==> src/rtl/pms_i2c_slv_pkg.sv <==
// Shared definitions for the PMS I2C write-only slave: register offsets,
// status register bit positions and the bus protocol FSM state encoding.
package pms_i2c_slv_pkg;

    localparam logic [3:0] REG0_OFF = 4'h0;  // address / enable
    localparam logic [3:0] REG1_OFF = 4'h4;  // RX data (read pops)
    localparam logic [3:0] REG2_OFF = 4'h8;  // status, W1C flags
    localparam logic [3:0] REG3_OFF = 4'hC;  // interrupt enables

    localparam int R2_NEMPTY = 0;
    localparam int R2_FULL   = 1;
    localparam int R2_OVF    = 2;
    localparam int R2_STOP   = 3;
    localparam int R2_BUSY   = 4;

    typedef enum logic [2:0] {
        ST_IDLE     = 3'd0,
        ST_ADDR     = 3'd1,
        ST_ADDR_ACK = 3'd2,
        ST_DATA     = 3'd3,
        ST_DATA_ACK = 3'd4,
        ST_IGNORE   = 3'd5
    } state_e;

endpackage

==> src/rtl/pms_i2c_slv_irq_if.sv <==
// APB slave bus bundle for the PMS I2C slave. Member names keep the
// slave-side direction suffix so they read the same at the RTL boundary.
interface pms_i2c_slv_irq_if;
    logic [3:0]  paddr_i;
    logic        psel_i;
    logic        penable_i;
    logic        pwrite_i;
    logic [31:0] pwdata_i;
    logic [31:0] prdata_o;
    logic        pready_o;
    logic        pslverr_o;

    modport master (
        output paddr_i, psel_i, penable_i, pwrite_i, pwdata_i,
        input  prdata_o, pready_o, pslverr_o
    );

    modport slave (
        input  paddr_i, psel_i, penable_i, pwrite_i, pwdata_i,
        output prdata_o, pready_o, pslverr_o
    );
endinterface

==> src/rtl/pms_i2c_slv_fifo.sv <==
// Synchronous show-ahead FIFO holding received I2C bytes. A push while full
// is accepted only when a pop happens in the same cycle.
module pms_i2c_slv_fifo #(
    parameter int DEPTH = 8,
    parameter int W     = 8
) (
    input  logic                       clk_i,
    input  logic                       rst_i,
    input  logic                       push_i,
    input  logic [W-1:0]               wdata_i,
    input  logic                       pop_i,
    output logic [W-1:0]               rdata_o,
    output logic                       full_o,
    output logic                       empty_o,
    output logic [$clog2(DEPTH):0]     count_o
);
    localparam int AW = $clog2(DEPTH);
    localparam logic [AW:0] FULL_CNT = (AW+1)'(DEPTH);

    logic [W-1:0]  mem_q [DEPTH];
    logic [AW-1:0] wr_ptr_q, rd_ptr_q;
    logic [AW:0]   count_q;
    logic          do_push, do_pop;

    assign full_o  = (count_q == FULL_CNT);
    assign empty_o = (count_q == '0);
    assign count_o = count_q;
    assign rdata_o = mem_q[rd_ptr_q];

    assign do_push = push_i & (~full_o | pop_i);
    assign do_pop  = pop_i & ~empty_o;

    // Pointer and occupancy bookkeeping; pointers wrap naturally (power-of-2 depth).
    always_ff @(posedge clk_i) begin
        if (rst_i) begin
            wr_ptr_q <= '0;
            rd_ptr_q <= '0;
            count_q  <= '0;
        end else begin
            if (do_push) wr_ptr_q <= wr_ptr_q + 1'b1;
            if (do_pop)  rd_ptr_q <= rd_ptr_q + 1'b1;
            case ({do_push, do_pop})
                2'b10:   count_q <= count_q + 1'b1;
                2'b01:   count_q <= count_q - 1'b1;
                default: count_q <= count_q;
            endcase
        end
    end

    // Storage array; contents are don't-care until written.
    always_ff @(posedge clk_i) begin
        if (do_push) mem_q[wr_ptr_q] <= wdata_i;
    end

endmodule

==> src/rtl/pms_i2c_slv_irq.sv <==
// PMS I2C write-only slave with APB register file, RX FIFO and level IRQ.
// SCL/SDA are oversampled in the SoC clock domain; no I2C clock is used.
module pms_i2c_slv_irq
    import pms_i2c_slv_pkg::*;
#(
    parameter int FIFO_DEPTH  = 8,
    parameter int SYNC_STAGES = 2
) (
    input  logic              clk_i,
    input  logic              rst_i,
    pms_i2c_slv_irq_if.slave  apb,
    input  logic              scl_i,
    input  logic              sda_i,
    output logic              sda_oe_o,
    output logic              irq_o
);
    localparam int CNT_W = $clog2(FIFO_DEPTH) + 1;

    // ---------------- input conditioning ----------------
    logic [SYNC_STAGES-1:0] scl_sync_q, sda_sync_q;
    logic scl_new, scl_old, sda_new, sda_old;
    logic scl_rise, scl_fall, scl_high, start_det, stop_det;

    // Synchronisers reset to the idle-bus level so leaving reset creates no edges.
    always_ff @(posedge clk_i) begin
        if (rst_i) begin
            scl_sync_q <= '1;
            sda_sync_q <= '1;
        end else begin
            scl_sync_q <= {scl_sync_q[SYNC_STAGES-2:0], scl_i};
            sda_sync_q <= {sda_sync_q[SYNC_STAGES-2:0], sda_i};
        end
    end

    assign scl_new   = scl_sync_q[SYNC_STAGES-2];
    assign scl_old   = scl_sync_q[SYNC_STAGES-1];
    assign sda_new   = sda_sync_q[SYNC_STAGES-2];
    assign sda_old   = sda_sync_q[SYNC_STAGES-1];
    assign scl_rise  = scl_new & ~scl_old;
    assign scl_fall  = ~scl_new & scl_old;
    assign scl_high  = scl_new & scl_old;
    assign start_det = scl_high & sda_old & ~sda_new;
    assign stop_det  = scl_high & ~sda_old & sda_new;

    // ---------------- register file state ----------------
    logic [6:0] slv_addr_q;
    logic       en_q, ovf_q, stop_seen_q, irq_q;
    logic [1:0] irq_en_q;

    // ---------------- FIFO ----------------
    logic             fifo_push, fifo_pop, fifo_full, fifo_empty;
    logic [7:0]       fifo_rdata, rx_byte;
    logic [CNT_W-1:0] fifo_cnt;
    logic             rx_not_empty;

    pms_i2c_slv_fifo #(.DEPTH(FIFO_DEPTH), .W(8)) u_fifo (
        .clk_i   (clk_i),
        .rst_i   (rst_i),
        .push_i  (fifo_push),
        .wdata_i (rx_byte),
        .pop_i   (fifo_pop),
        .rdata_o (fifo_rdata),
        .full_o  (fifo_full),
        .empty_o (fifo_empty),
        .count_o (fifo_cnt)
    );

    assign rx_not_empty = (fifo_cnt != '0);

    // ---------------- protocol FSM ----------------
    state_e     state_q, state_d;
    logic [2:0] bitcnt_q, bitcnt_d;
    logic [6:0] shift_q, shift_d;
    logic       ack_q, ack_d;        // currently pulling SDA low in an ACK slot
    logic       matched_q, matched_d; // last address phase addressed us
    logic       ovf_set, stop_set;

    assign rx_byte = {shift_q, sda_new};

    // FSM state register.
    always_ff @(posedge clk_i) begin
        if (rst_i) begin
            state_q   <= ST_IDLE;
            bitcnt_q  <= '0;
            shift_q   <= '0;
            ack_q     <= 1'b0;
            matched_q <= 1'b0;
        end else begin
            state_q   <= state_d;
            bitcnt_q  <= bitcnt_d;
            shift_q   <= shift_d;
            ack_q     <= ack_d;
            matched_q <= matched_d;
        end
    end

    // Next-state logic: START/STOP override everything, START first.
    always_comb begin
        state_d   = state_q;
        bitcnt_d  = bitcnt_q;
        shift_d   = shift_q;
        ack_d     = ack_q;
        matched_d = matched_q;
        fifo_push = 1'b0;
        ovf_set   = 1'b0;
        stop_set  = 1'b0;
        if (start_det) begin
            state_d   = ST_ADDR;
            bitcnt_d  = '0;
            ack_d     = 1'b0;
            matched_d = 1'b0;
        end else if (stop_det && state_q != ST_IDLE) begin
            state_d   = ST_IDLE;
            ack_d     = 1'b0;
            stop_set  = matched_q;
            matched_d = 1'b0;
        end else begin
            case (state_q)
                ST_ADDR, ST_DATA: begin
                    if (scl_rise) begin
                        shift_d  = rx_byte[6:0];
                        bitcnt_d = bitcnt_q + 3'd1;
                        if (bitcnt_q == 3'd7) begin
                            if (state_q == ST_ADDR) begin
                                if (rx_byte[7:1] == slv_addr_q && !rx_byte[0] && en_q) begin
                                    state_d   = ST_ADDR_ACK;
                                    matched_d = 1'b1;
                                end else begin
                                    state_d = ST_IGNORE;
                                end
                            end else if (!fifo_full) begin
                                fifo_push = 1'b1;
                                state_d   = ST_DATA_ACK;
                            end else begin
                                ovf_set = 1'b1;
                                state_d = ST_IGNORE;
                            end
                        end
                    end
                end
                ST_ADDR_ACK, ST_DATA_ACK: begin
                    // First fall opens the ACK slot, second fall closes it.
                    if (scl_fall) begin
                        if (!ack_q) begin
                            ack_d = 1'b1;
                        end else begin
                            ack_d    = 1'b0;
                            state_d  = ST_DATA;
                            bitcnt_d = '0;
                        end
                    end
                end
                default: ;
            endcase
        end
    end

    assign sda_oe_o = ack_q;

    // ---------------- APB ----------------
    logic        wr_acc, rd_acc;
    logic [31:0] rd_mux;
    logic        unused_pwdata;

    assign wr_acc   = apb.psel_i & apb.penable_i & apb.pwrite_i;
    assign rd_acc   = apb.psel_i & apb.penable_i & ~apb.pwrite_i;
    assign fifo_pop = rd_acc && (apb.paddr_i == REG1_OFF) && !fifo_empty;
    assign unused_pwdata = ^apb.pwdata_i[31:8];

    // Register writes, sticky status flags (set wins over W1C) and registered IRQ.
    always_ff @(posedge clk_i) begin
        if (rst_i) begin
            slv_addr_q  <= '0;
            en_q        <= 1'b0;
            irq_en_q    <= '0;
            ovf_q       <= 1'b0;
            stop_seen_q <= 1'b0;
            irq_q       <= 1'b0;
        end else begin
            if (wr_acc && apb.paddr_i == REG0_OFF) {en_q, slv_addr_q} <= apb.pwdata_i[7:0];
            if (wr_acc && apb.paddr_i == REG3_OFF) irq_en_q <= apb.pwdata_i[1:0];
            if (ovf_set)
                ovf_q <= 1'b1;
            else if (wr_acc && apb.paddr_i == REG2_OFF && apb.pwdata_i[R2_OVF])
                ovf_q <= 1'b0;
            if (stop_set)
                stop_seen_q <= 1'b1;
            else if (wr_acc && apb.paddr_i == REG2_OFF && apb.pwdata_i[R2_STOP])
                stop_seen_q <= 1'b0;
            irq_q <= (irq_en_q[0] & rx_not_empty) | (irq_en_q[1] & stop_seen_q);
        end
    end

    // Read mux; data is presented combinationally during the ACCESS phase.
    always_comb begin
        rd_mux = '0;
        case (apb.paddr_i)
            REG0_OFF: rd_mux = {24'b0, en_q, slv_addr_q};
            REG1_OFF: if (!fifo_empty) rd_mux = {24'b0, fifo_rdata};
            REG2_OFF: rd_mux = {27'b0, (state_q != ST_IDLE), stop_seen_q, ovf_q,
                                fifo_full, rx_not_empty};
            REG3_OFF: rd_mux = {30'b0, irq_en_q};
            default: ;
        endcase
    end

    assign apb.prdata_o  = rd_acc ? rd_mux : 32'b0;
    assign apb.pready_o  = 1'b1;
    assign apb.pslverr_o = 1'b0;
    assign irq_o         = irq_q;

endmodule

==> src/flat_wrapper.sv <==
// flat-port wrapper written by rule: the top's interface ports become plain ports
module pms_i2c_slv_irq_flat import pms_i2c_slv_pkg::*;
#(
    parameter int FIFO_DEPTH  = 8,
    parameter int SYNC_STAGES = 2
)
  (clk_i, rst_i, scl_i, sda_i, sda_oe_o, irq_o, apb_paddr_i, apb_psel_i, apb_penable_i, apb_pwrite_i, apb_pwdata_i, apb_prdata_o, apb_pready_o, apb_pslverr_o);
  pms_i2c_slv_irq_if apb_i ();
  input  logic clk_i;
  input  logic rst_i;
  input  logic scl_i;
  input  logic sda_i;
  output logic sda_oe_o;
  output logic irq_o;
  input wire logic [$bits(apb_i.paddr_i)-1:0] apb_paddr_i;
  input wire logic [$bits(apb_i.psel_i)-1:0] apb_psel_i;
  input wire logic [$bits(apb_i.penable_i)-1:0] apb_penable_i;
  input wire logic [$bits(apb_i.pwrite_i)-1:0] apb_pwrite_i;
  input wire logic [$bits(apb_i.pwdata_i)-1:0] apb_pwdata_i;
  output wire logic [$bits(apb_i.prdata_o)-1:0] apb_prdata_o;
  output wire logic [$bits(apb_i.pready_o)-1:0] apb_pready_o;
  output wire logic [$bits(apb_i.pslverr_o)-1:0] apb_pslverr_o;
  assign apb_i.paddr_i = apb_paddr_i;
  assign apb_i.psel_i = apb_psel_i;
  assign apb_i.penable_i = apb_penable_i;
  assign apb_i.pwrite_i = apb_pwrite_i;
  assign apb_i.pwdata_i = apb_pwdata_i;
  assign apb_prdata_o = apb_i.prdata_o;
  assign apb_pready_o = apb_i.pready_o;
  assign apb_pslverr_o = apb_i.pslverr_o;
  pms_i2c_slv_irq #(.FIFO_DEPTH(FIFO_DEPTH), .SYNC_STAGES(SYNC_STAGES)) u_core (.clk_i(clk_i), .rst_i(rst_i), .apb(apb_i), .scl_i(scl_i), .sda_i(sda_i), .sda_oe_o(sda_oe_o), .irq_o(irq_o));
endmodule
==> config.mk <==
export PLATFORM = ihp-sg13g2
export DESIGN_NAME = pms_i2c_slv_irq_flat
export DESIGN_NICKNAME = d
export VERILOG_FILES = /design/src/rtl/pms_i2c_slv_pkg.sv /design/src/rtl/pms_i2c_slv_irq_if.sv /design/src/rtl/pms_i2c_slv_fifo.sv /design/src/rtl/pms_i2c_slv_irq.sv /design/src/flat_wrapper.sv
export SDC_FILE = /design/constraint.sdc
export NUM_CORES = 1
export LEC_CHECK = 0
export BUFFER_PORTS_ARGS = -buffer_cell sg13g2_buf_2
export CAP_MARGIN = 20
export CORE_AREA = 18 18 169 172
export CTS_CLUSTER_DIAMETER = 80
export DETAILED_ROUTE_END_ITERATION = 8
export DIE_AREA = 0 0 187 190
export PLACE_DENSITY = 0.65
export SYNTH_ARGS = -nofsm -noshare
export SYNTH_HDL_FRONTEND = slang
export SYNTH_HIERARCHICAL = 1
export SYNTH_SLANG_ARGS = --single-unit
==> constraint.sdc <==
create_clock -name clk_i -period 2 [get_ports clk_i]
set_clock_uncertainty 0.05 [all_clocks]
set_input_delay 0.2 -clock clk_i [delete_from_list [all_inputs] [get_ports clk_i]]
set_output_delay 0.2 -clock clk_i [all_outputs]
set_load 0.05 [all_outputs]
==> results.cfg, run 1 <==
[pwr]
netSwitchingFraction = 0.148
ir_drop_v = 0.00368
p_int_w = 0.00417
seq_power_share = 0.603
pwr_cell_area_nw_per_um2 = 407
leakagePower_nw = 734
share_comb_of_total_power = 0.026
share_clk_of_total_power = 0.371
power_switching_w = 0.000724

[finish]
final-seq-area_um2 = 5340
drive_gt1_frac = 0.108
n_fill_cell = 1244
antennaDiodeCount = 0
mostFrequentLayoutCells = 110 x tiehi, 109 x dfrbpq_1, 82 x mux2_1
commonest_non_fill_non_tap_cell_in_the_layout = tiehi
areaGrowthSynthToFinish_pct = 20.2
final_core_util = 0.528
fin_nets = 709
multi_input_area_um2 = 4190
postLayoutCellArea_um2 = 12000

[critical_path]
critPathLaunchType = flip-flop
max_stage_delay_ps = 240
worst-path-buf-inv = 5
critical_path_class = reg -> out
worst_r2r_path_depth = 9
ff2ff_setup_slack_ps = 220
cpMaxStageDelayCell = dfrbpq_1
worst_path_dominant_cell_family = buffers and inverters
crit_top_cell = buf_2
r2r-end = u_core/u_fifo/mem_q[3][5]
critPathArrivalTime_ps = 1600
critical_path_peak_fanout = 8
timing.critical_path.cells = or4_2 -> inv_1 -> nor4_2 -> nor2b_2 -> buf_2 -> buf_2 -> a22oi_1 -> inv_1 -> buf_2
r2r_start = u_core/u_fifo/count_o[0]
cp_data_required_time_ps = 1750
critPathCaptureType = primary output

[routing]
dr_wl_metal3_mm = 8.09
drt-vias-per-instance = 5.68
detail_route_antenna_nets = 0
detail_route.wl_per_cell_um = 26.3
totalWireLength_mm = 17.6
metal2_routed_length_mm = 9.16
via_count = 3787
drtIter0Drc = 158
metal4_routed_wl_um = 309
drt_pre_antenna_iters = 4
drc = 0

[synthesis]
synth.area.top_cells = dfrbpq_1 53%, mux2_1 15%, mux4_1 6.1%
yosys_register_bits = 109
synth_seq_area_share = 0.533
yosysUniqueCellTypes = 40
synth_top_area_frac = 0.533
postSynthCellCount = 480
mappedNetlistArea_um2 = 10000
synth_largest_area_cell = dfrbpq_1
count_of_synthesis_stage_warnings_from_yosys = 5
syn_avg_cell_area_um2 = 20.9

[clock_network]
ctsHoldBuffers = 0
cts_tree = built
cts_root_buffer = buf_8
clock_insertion_delay_at_the_later_pin_of_the_skew_report_ps = 310
clkSinkCount = 109
cts_buffer_depth = 2
numCtsBuffers = 17
cts_clock_pin_slew_for_the_worst_setup_and_hold_paths_ps = 30
cts-htree-levels = 4

[timing]
max_slew.worst_pin.slew_ps = 351
finalHoldViolCount = 0
rsz0062_at_grt = no
timing.max_slew.rel_slack = 0.860
timing.final.ws_setup_ps = 148
timing.final.setup_violations = 0
fin_worst_hold_slack_ps = 24.4
period_needed_ps = 1850
post-route-period-util = 0.926
clock.fmax_mhz = 540
pins_over_their_fanout_limit = 1
drv_slew = 0

[run_status]
status = finished, violations left
failed_checks = max-fanout violations

[min_path]
hp-start = sda_i
timing.hold.worst.class = in -> reg
hold_end = u_core/sda_sync_q[0]
whs_path_depth = 2

[placed_design]
place_worst_setup_slack_ps = -45.7
detailed_place_hpwl_mm = 13.3
routability_driven_placement_congestion_ratio = 0.553
buffer_ports.inserted = 28
placed_cell_area_um2 = 11200

[die]
area_of_the_die_um2 = 35500
number_of_top_level_pins = 79
tap_cells = 0
die_x_um = 187
starting_density_of_the_core = 0.439
floorplan.die.height_um = 190
fp-row-count = 40
core_area_um2 = 22800

[grt]
global_route_wire_length_before_repair_mm = 27.5
grt_usage = 0.0685
overflow = 0
grt_start_max_net_pins = 17
grt_antenna_before_repair = 0
first_global_vias = 4112

[run]
maxCapViolations = 0
worst max-delay path by stage:
stage,startpoint,end,cells after the start
floorplan,u_core/u_fifo/count_o[1],u_core/u_fifo/mem_q[0][0],9
finish,u_core/u_fifo/count_o[0],apb_prdata_o[6],9
global placement,u_core/u_fifo/count_o[0],u_core/u_fifo/mem_q[6][6],7
detailed placement,u_core/u_fifo/count_o[0],u_core/u_fifo/mem_q[6][3],7
global route,flip-flop,apb_prdata_o[5],6
CTS,u_core/u_fifo/count_o[0],apb_prdata_o[6],9
metrics by stage:
stage / cells / total power, W / TNS [ps]
finish: 667 / 0.00490 / 0
global route: 667 / 0.00502 / 0
CTS: 666 / 0.00492 / 0
detailed placement: 644 / 0.00310 / -288
global placement: 644 / 0.00310 / 0
floorplan: 612 / 0.00309 / 0
per-layer routing:
layer,vias to the layer above,part of all wire,global-route usage
Metal4,0,0.018,0.00148
Metal2,1722,0.52,0.159
Metal5,-,0,0
Metal1,2016,-,-
Metal3,49,0.46,0.117
power by group through the flow:
| stage | clock [W] | sequential, W | combinational, W |
|---|---|---|---|
| 4_1_cts | 0.00185 | 0.00295 | 0.000123 |
| 3_5_place_dp | 0 | 0.00298 | 0.000123 |
| 3_3_place_gp | 0 | 0.00298 | 0.000122 |
| 6_report | 0.00182 | 0.00295 | 0.000129 |
| 2_1_floorplan | 0 | 0.00298 | 0.000104 |
| 5_1_grt | 0.00193 | 0.00295 | 0.000142 |
cell usage after synthesis:
master / count
nor2_1: 18
nor4_1: 4
nor4_2: 7
buf_8: 1
tiehi: 2
and3_1: 1
nor3_2: 2
mux2_1: 82
a22oi_1: 10
mux4_1: 16
nor2b_1: 9
buf_1: 36
nand3_1: 10
or4_2: 2
mux2_2: 1
xor2_1: 12
o21ai_1: 10
inv_1: 19
nor2b_2: 1
a21oi_1: 26
or3_1: 1
buf_4: 1
or3_2: 1
a21o_1: 1
or2_1: 5
nand2_1: 39
or4_1: 1
nand3b_1: 6
and4_1: 2
dfrbpq_1: 109
buf_2: 7
and2_1: 10
xnor2_1: 2
nand4_1: 4
nand2b_2: 1
nand2b_1: 7
or2_2: 1
tielo: 1
nor3_1: 8
a221oi_1: 4
cells by family (layout without fill, tap and decap cells):
kind of cell           after synthesis  count (layout)  synth area share
AND/OR/NAND/NOR                    140             140             0.136
XOR/XNOR                            14              14            0.0203
AO/OA/AOI/OAI                       51              51            0.0505
multiplexers                        99              99             0.211
other                                3             135           0.00217
buffers and inverters               64             119            0.0466
flip-flops                         109             109             0.533
state kept, by name, summed over array words and instances, names as in the netlist, 2 cells and up, named ones only:
register / count
u_core/bitcnt_q: 3
u_core/irq_en_q: 2
u_core/scl_sync_q: 2
u_core/sda_sync_q: 2
u_core/shift_q: 7
u_core/slv_addr_q: 7
u_core/state_q: 3
u_core/u_fifo/count_o: 4
u_core/u_fifo/mem_q: 64
u_core/u_fifo/rd_ptr_q: 3
u_core/u_fifo/wr_ptr_q: 3
what timing repair did:
item                       CTS  global route
pin swaps                    1             0
resized for setup            1             3
setup buffers                2             1
setup endpoints to repair   11             6
layout make-up:
type | instances | share of cell area
Clock inverter | 3 | 0.00136
Inverter | 19 | 0.00859
Tie cell | 135 | 0.0814
Timing Repair Buffer | 80 | 0.0550
Multi-Input combinational cell | 304 | 0.348
Sequential cell | 109 | 0.444
Clock buffer | 17 | 0.0622
(Power assumes the default switching activity.)
==> inputs of run 2 (changes only) <==
--- a/config.mk
+++ b/config.mk
@@ -5,12 +5,13 @@
 export SDC_FILE = /design/constraint.sdc
 export NUM_CORES = 1
 export LEC_CHECK = 0
+export ABC_AREA = 1
 export BUFFER_PORTS_ARGS = -buffer_cell sg13g2_buf_2
 export CAP_MARGIN = 20
-export CORE_AREA = 18 18 169 172
+export CORE_AREA = 18 18 170 173
 export CTS_CLUSTER_DIAMETER = 80
 export DETAILED_ROUTE_END_ITERATION = 8
-export DIE_AREA = 0 0 187 190
+export DIE_AREA = 0 0 188 191
 export PLACE_DENSITY = 0.65
 export SYNTH_ARGS = -nofsm -noshare
 export SYNTH_HDL_FRONTEND = slang
==> run 2 against run 1 <==
Global-route usage up 0.083 points. Final area increased by 0.44%. Highest routed layer is now Metal5. Worst hold slack worse by 9.4 ps. Area after synthesis is 1.3% higher. Synthesized cell count grew 42%. The run still ends with max-fanout violations unresolved. Critical path type unchanged. Sequential share of layout area decreased by 0.16 points.
==> results.cfg, run 2 <==
[run_status]
failed_checks = max-fanout violations
status = finished, violations left

[critical_path]
critical_path_class = reg -> out
cpMaxStageDelayCell = dfrbpq_2
max_stage_delay_ps = 240
worst-path-buf-inv = 3
critPathLaunchType = flip-flop
critPathCaptureType = primary output
critPathArrivalTime_ps = 1630
critical_path_peak_fanout = 8
worst_path_dominant_cell_family = compound AO/OA/AOI/OAI gates
cp_data_required_time_ps = 1750
crit_top_cell = a22oi_1
r2r_start = u_core/u_fifo/count_o[3]
timing.critical_path.cells = buf_1 -> buf_1 -> a21oi_1 -> a22oi_1 -> a22oi_1 -> a22oi_1 -> a21oi_1 -> buf_2

[timing]
period_needed_ps = 1880
pins_over_their_fanout_limit = 1
fin_worst_hold_slack_ps = 15.0
clock.fmax_mhz = 533
rsz0062_at_grt = no
total_negative_slack_ps = 0
timing.max_slew.rel_slack = 0.851
max_slew.worst_pin.slew_ps = 373
timing.final.setup_violations = 0
post-route-period-util = 0.939
finalHoldViolCount = 0
drv_slew = 0

[clock_network]
clkSinkCount = 109
cts_root_buffer = buf_8
clock_insertion_delay_at_the_later_pin_of_the_skew_report_ps = 300
numCtsBuffers = 17
cts_buffer_depth = 2
cts_clock_pin_slew_for_the_worst_setup_and_hold_paths_ps = 30
cts_tree = built
cts-htree-levels = 4

[synthesis]
synthFlopType = dfrbpq_1
yosysUniqueCellTypes = 29
synth_seq_area_share = 0.526
synth.area.top_cells = dfrbpq_1 53%, o21ai_1 8.2%, a21oi_1 7.1%
mappedNetlistArea_um2 = 10100
synth_top_area_frac = 0.526
synth_largest_area_cell = dfrbpq_1
synth_top_cells_by_count = 109 x dfrbpq_1, 97 x nand2_1, 92 x o21ai_1
syn_avg_cell_area_um2 = 14.9
yosys_register_bits = 109
postSynthCellCount = 682
count_of_synthesis_stage_warnings_from_yosys = 5
synth.most_common_cell = dfrbpq_1

[placed_design]
detailed_place_hpwl_mm = 14.3
routability_driven_placement_congestion_ratio = 0.540
buffer_ports.inserted = 28
placed_cell_area_um2 = 11200

[routing]
detail_route_antenna_nets = 0
drt-vias-per-instance = 5.41
detail_route.wl_per_cell_um = 21.0
drt_pre_antenna_iters = 4
drc = 0
drtIter0Drc = 251
totalWireLength_mm = 18.1
via_count = 4665

[grt]
grt_start_max_net_pins = 17
overflow = 0
grt_usage = 0.0693
grt_antenna_before_repair = 0
global_route_wire_length_before_repair_mm = 28.9
first_global_vias = 4621

[finish]
multi_input_area_um2 = 3740
largest_register_ffs = 64
antennaDiodeCount = 0
top_regs = u_core/u_fifo/mem_q (64), u_core/shift_q (7), u_core/slv_addr_q (7)
drive_gt1_frac = 0.101
postLayoutCellArea_um2 = 12100
n_fill_cell = 1326
fin_nets = 905
mostFrequentLayoutCells = 110 x tiehi, 107 x dfrbpq_1, 97 x nand2_1
areaGrowthSynthToFinish_pct = 19.2
largest-register = u_core/u_fifo/mem_q
final-seq-area_um2 = 5340
commonest_non_fill_non_tap_cell_in_the_layout = tiehi

[die]
fp-row-count = 40
number_of_top_level_pins = 79
die_x_um = 188
tap_cells = 0
floorplan.die.height_um = 191
area_of_the_die_um2 = 35900
core_area_um2 = 22900
starting_density_of_the_core = 0.442

[pwr]
leakagePower_nw = 729
pwr_cell_area_nw_per_um2 = 399
ir_drop_v = 0.00434

[run]
maxCapViolations = 0

[min_path]
hp-start = sda_i
timing.hold.worst.class = in -> reg
## run 2: changes by cell type after synthesis, sizes merged, moves of 11 or more
cell   change
a21oi     +54
a22oi     +14
inv       +79
mux2      -83
mux4      -16
nand2     +64
nor2      +35
o21ai     +82
xor2      -11
## run 2: kinds of logic after synthesis
family,count (synthesis),synth area share
AND/OR/NAND/NOR,220,0.181
AO/OA/AOI/OAI,196,0.180
flip-flops,109,0.526
buffers and inverters,149,0.104
XOR/XNOR,5,0.00715
other,3,0.00215
## run 2: cell type report
type	instances	area share
clock buffer	17	0.0620
multi-input combinational	421	0.309
tie	135	0.0810
sequential	109	0.442
inverter	98	0.0456
timing repair buffer	80	0.0587
clock inverter	3	0.00135
## run 2: through the flow
stage,std cells,worst slack [ps],total power [W],util
after detailed placement,835,127,0.00304,0.490
after CTS,856,50.1,0.00486,0.524
final,863,123,0.00483,0.527
after global placement,835,162,0.00304,0.490
after floorplan,814,401,0.00302,-
after global routing,863,0.0444,0.00496,0.527
## run 2: timing repair
action                                 CTS  global route
hold buffers                             1             0
setup buffers                            0             7
resized for setup                        0             4
endpoints found under the hold margin    1             0
setup endpoints to repair                0            58
## run 2: layer usage
layer,GRT usage,routed length [um]
Metal2,0.180,9780
Metal3,0.106,7690
Metal4,0.00113,666
Metal5,0,15
## run 2: path summary, 6_finish.rpt
kind                                                   to  cells after the start  slack (ps)
worst max-delay path                      apb_prdata_o[0]                      8         120
worst min-delay path                 u_core/sda_sync_q[0]                      2          20
worst max register to register  u_core/u_fifo/mem_q[7][7]                     16         160
worst min register to register  u_core/u_fifo/mem_q[7][6]                      2         240
## run 2: report_power, final
| group | switching [W] | internal [W] | total [W] |
|---|---|---|---|
| clock network | 0.000606 | 0.00120 | 0.00181 |
| logic | 0.000108 | 0.0000224 | 0.000130 |
| registers | 0.00000682 | 0.00288 | 0.00289 |
| total | 0.000720 | 0.00411 | 0.00483 |
==> inputs of run 3 (changes only) <==
--- a/config.mk
+++ b/config.mk
@@ -6,13 +6,13 @@
 export NUM_CORES = 1
 export LEC_CHECK = 0
 export ABC_AREA = 1
-export BUFFER_PORTS_ARGS = -buffer_cell sg13g2_buf_2
 export CAP_MARGIN = 20
 export CORE_AREA = 18 18 170 173
 export CTS_CLUSTER_DIAMETER = 80
 export DETAILED_ROUTE_END_ITERATION = 8
 export DIE_AREA = 0 0 188 191
-export PLACE_DENSITY = 0.65
+export DONT_BUFFER_PORTS = 1
+export GPL_TIMING_DRIVEN = 1
 export SYNTH_ARGS = -nofsm -noshare
 export SYNTH_HDL_FRONTEND = slang
 export SYNTH_HIERARCHICAL = 1
==> constraint.sdc (replaced) <==
create_clock -name clk_i -period 1.7 [get_ports clk_i]
set_clock_uncertainty 0.05 [all_clocks]
set_input_delay 0.17 -clock clk_i [delete_from_list [all_inputs] [get_ports clk_i]]
set_output_delay 0.17 -clock clk_i [all_outputs]
set_load 0.05 [all_outputs]
==> run 3 against run 2 <==
Largest cell class unchanged. Core utilization is 2.2 points higher. Routed wire length is 4.6% higher. Combinational power is 20% higher. The run still ends with max-fanout violations unresolved.
==> results.cfg, run 3 (synthesized netlist as in run 2, its figures left out) <==
[min_path]
whs_path_depth = 3
timing.hold.worst.class = in -> reg
hold_end = u_core/slv_addr_q[5]
hp-start = apb_paddr_i[2]

[timing]
max_slew.worst_pin.slew_ps = 261
period_needed_ps = 1660
drv_slew = 0
rsz0062_at_grt = yes
post-route-period-util = 0.976
finalHoldViolCount = 0
total_negative_slack_ps = 0
timing.max_slew.rel_slack = 0.896
timing.final.setup_violations = 0
clock.fmax_mhz = 603
pins_over_their_fanout_limit = 1
timing.final.ws_setup_ps = 40.6

[critical_path]
r2r_start = u_core/u_fifo/count_o[2]
timing.critical_path.depth = 8
max_stage_delay_ps = 230
cp_data_required_time_ps = 1480
worst_r2r_path_depth = 15
timing.critical_path.cells = buf_8 -> buf_1 -> a21oi_1 -> a22oi_1 -> a22oi_1 -> a22oi_1 -> a21oi_2 -> buf_8
ff2ff_setup_slack_ps = 120
critical_path_class = reg -> out
critPathCaptureType = primary output
cpMaxStageDelayCell = dfrbpq_2
worst-path-buf-inv = 3
critical_path_peak_fanout = 6
worst_path_dominant_cell_family = compound AO/OA/AOI/OAI gates
critPathArrivalTime_ps = 1440
r2r-end = u_core/u_fifo/mem_q[0][5]
critPathLaunchType = flip-flop
crit_top_cell = a22oi_1

[pwr]
pwr_cell_area_nw_per_um2 = 451
p_int_w = 0.00484
netSwitchingFraction = 0.149
power_switching_w = 0.000843
share_comb_of_total_power = 0.027
share_clk_of_total_power = 0.374
post-layout-total-power_w = 0.00568
seq_power_share = 0.599
leakagePower_nw = 714
ir_drop_v = 0.00569

[finish]
drive_gt1_frac = 0.108
antennaDiodeCount = 0
commonest_non_fill_non_tap_cell_in_the_layout = tiehi
areaGrowthSynthToFinish_pct = 24.1
fin_nets = 918
final_core_util = 0.549
largest-register = u_core/u_fifo/mem_q
largest_register_ffs = 64
top_regs = u_core/u_fifo/mem_q (64), u_core/shift_q (7), u_core/slv_addr_q (7)
mostFrequentLayoutCells = 110 x tiehi, 108 x dfrbpq_1, 95 x nand2_1

[routing]
drtIter0Drc = 263
totalWireLength_mm = 19.0
dr_wl_metal3_mm = 8.11
via_count = 4747
detail_route_antenna_nets = 0
metal2_routed_length_mm = 10.3
metal4_routed_wl_um = 545
drc = 0
detail_route.wl_per_cell_um = 21.7
drt-vias-per-instance = 5.42
drt_pre_antenna_iters = 4

[placed_design]
detailed_place_hpwl_mm = 14.7
routability_driven_placement_congestion_ratio = 0.543
place_worst_setup_slack_ps = -29.8
buffer_ports.inserted = 0

[die]
number_of_top_level_pins = 79
tap_cells = 0
area_of_the_die_um2 = 35900
core_area_um2 = 22900
fp-row-count = 40
floorplan.die.height_um = 191
die_x_um = 188
starting_density_of_the_core = 0.442

[grt]
first_global_vias = 4807
grt_start_max_net_pins = 17
grt_usage = 0.0727
grt_antenna_before_repair = 0
overflow = 0
global_route_wire_length_before_repair_mm = 30.4

[run_status]
failed_checks = max-fanout violations
status = finished, violations left

[clock_network]
clock_insertion_delay_at_the_later_pin_of_the_skew_report_ps = 300
numCtsBuffers = 17
cts-htree-levels = 4
cts_buffer_depth = 2
clkSinkCount = 109
cts_clock_pin_slew_for_the_worst_setup_and_hold_paths_ps = 30
cts_tree = built
cts_root_buffer = buf_8

[run]
maxCapViolations = 0
## run 3: cell count changes in the layout (fill, tap and decap cells not counted), moves of 2 or more
| cell | previous run | this run |
|---|---|---|
| nand2_2 | 6 | 8 |
| buf_4 | 2 | 8 |
| a21oi_2 | 1 | 4 |
| inv_2 | 7 | 9 |
| inv_1 | 93 | 91 |
| buf_1 | 43 | 45 |
| dlygate4sd3_1 | 1 | 12 |
| buf_2 | 31 | 9 |
| buf_8 | 4 | 20 |
| nand2_1 | 97 | 95 |
| a21oi_1 | 79 | 76 |
## run 3: what timing repair did
action	4_1_cts	5_1_grt
hold buffers	12	0
endpoints found under the setup margin	14	79
setup buffers	2	9
hold endpoints to repair	23	0
resized for setup	16	11
pin swaps	12	15
## run 3: worst max-delay path by stage
| stage | slack (ps) | end | from |
|---|---|---|---|
| 4_1_cts | -50 | apb_prdata_o[0] | flip-flop |
| 2_1_floorplan | 100 | u_core/u_fifo/mem_q[7][1] | u_core/u_fifo/count_o[0] |
| 3_3_place_gp | 50 | u_core/u_fifo/mem_q[1][1] | u_core/state_q[0] |
| 6_report | 40 | apb_prdata_o[1] | flip-flop |
| 5_1_grt | -130 | apb_prdata_o[0] | flip-flop |
| 3_5_place_dp | -30 | u_core/u_fifo/count_o[3] | u_core/u_fifo/count_o[3] |
## run 3: worst min-delay path: stages
cell and delay (ps):
nor2_2 40, nand2_2 70, a21oi_1 70
## run 3: routing by layer
metal   track usage  vias to the layer above  share of wire
Metal1            -                     2544              -
Metal2        0.191                     2101           0.54
Metal3        0.110                      102           0.43
Metal4            0                        0          0.029
Metal5            0                        -              0
## run 3: area by class of cell
type / count / area (um^2)
Clock buffer: 17 / 749
Clock inverter: 3 / 16.3
Fill cell: 1289 / 10300
Tie cell: 135 / 980
Inverter: 98 / 555
Multi-Input combinational cell: 421 / 3780
Sequential cell: 109 / 5340
Timing Repair Buffer: 93 / 1170
## run 3: power by group through the flow
stage | clock, W | sequential [W] | combinational (W)
floorplan | 0 | 0.00343 | 0.000125
global placement | 0 | 0.00343 | 0.000123
detailed placement | 0 | 0.00343 | 0.000125
CTS | 0.00217 | 0.00340 | 0.000146
global route | 0.00226 | 0.00340 | 0.000172
finish | 0.00212 | 0.00340 | 0.000156
## run 3: stage by stage
step           instances  instance area, um^2  hold slack (ps)
2_1_floorplan        814                11100              173
3_3_place_gp         832                11400              188
6_report             876                12600             37.6
3_5_place_dp         832                11400              186
4_1_cts              866                12400             9.37
5_1_grt              876                12600             10.8
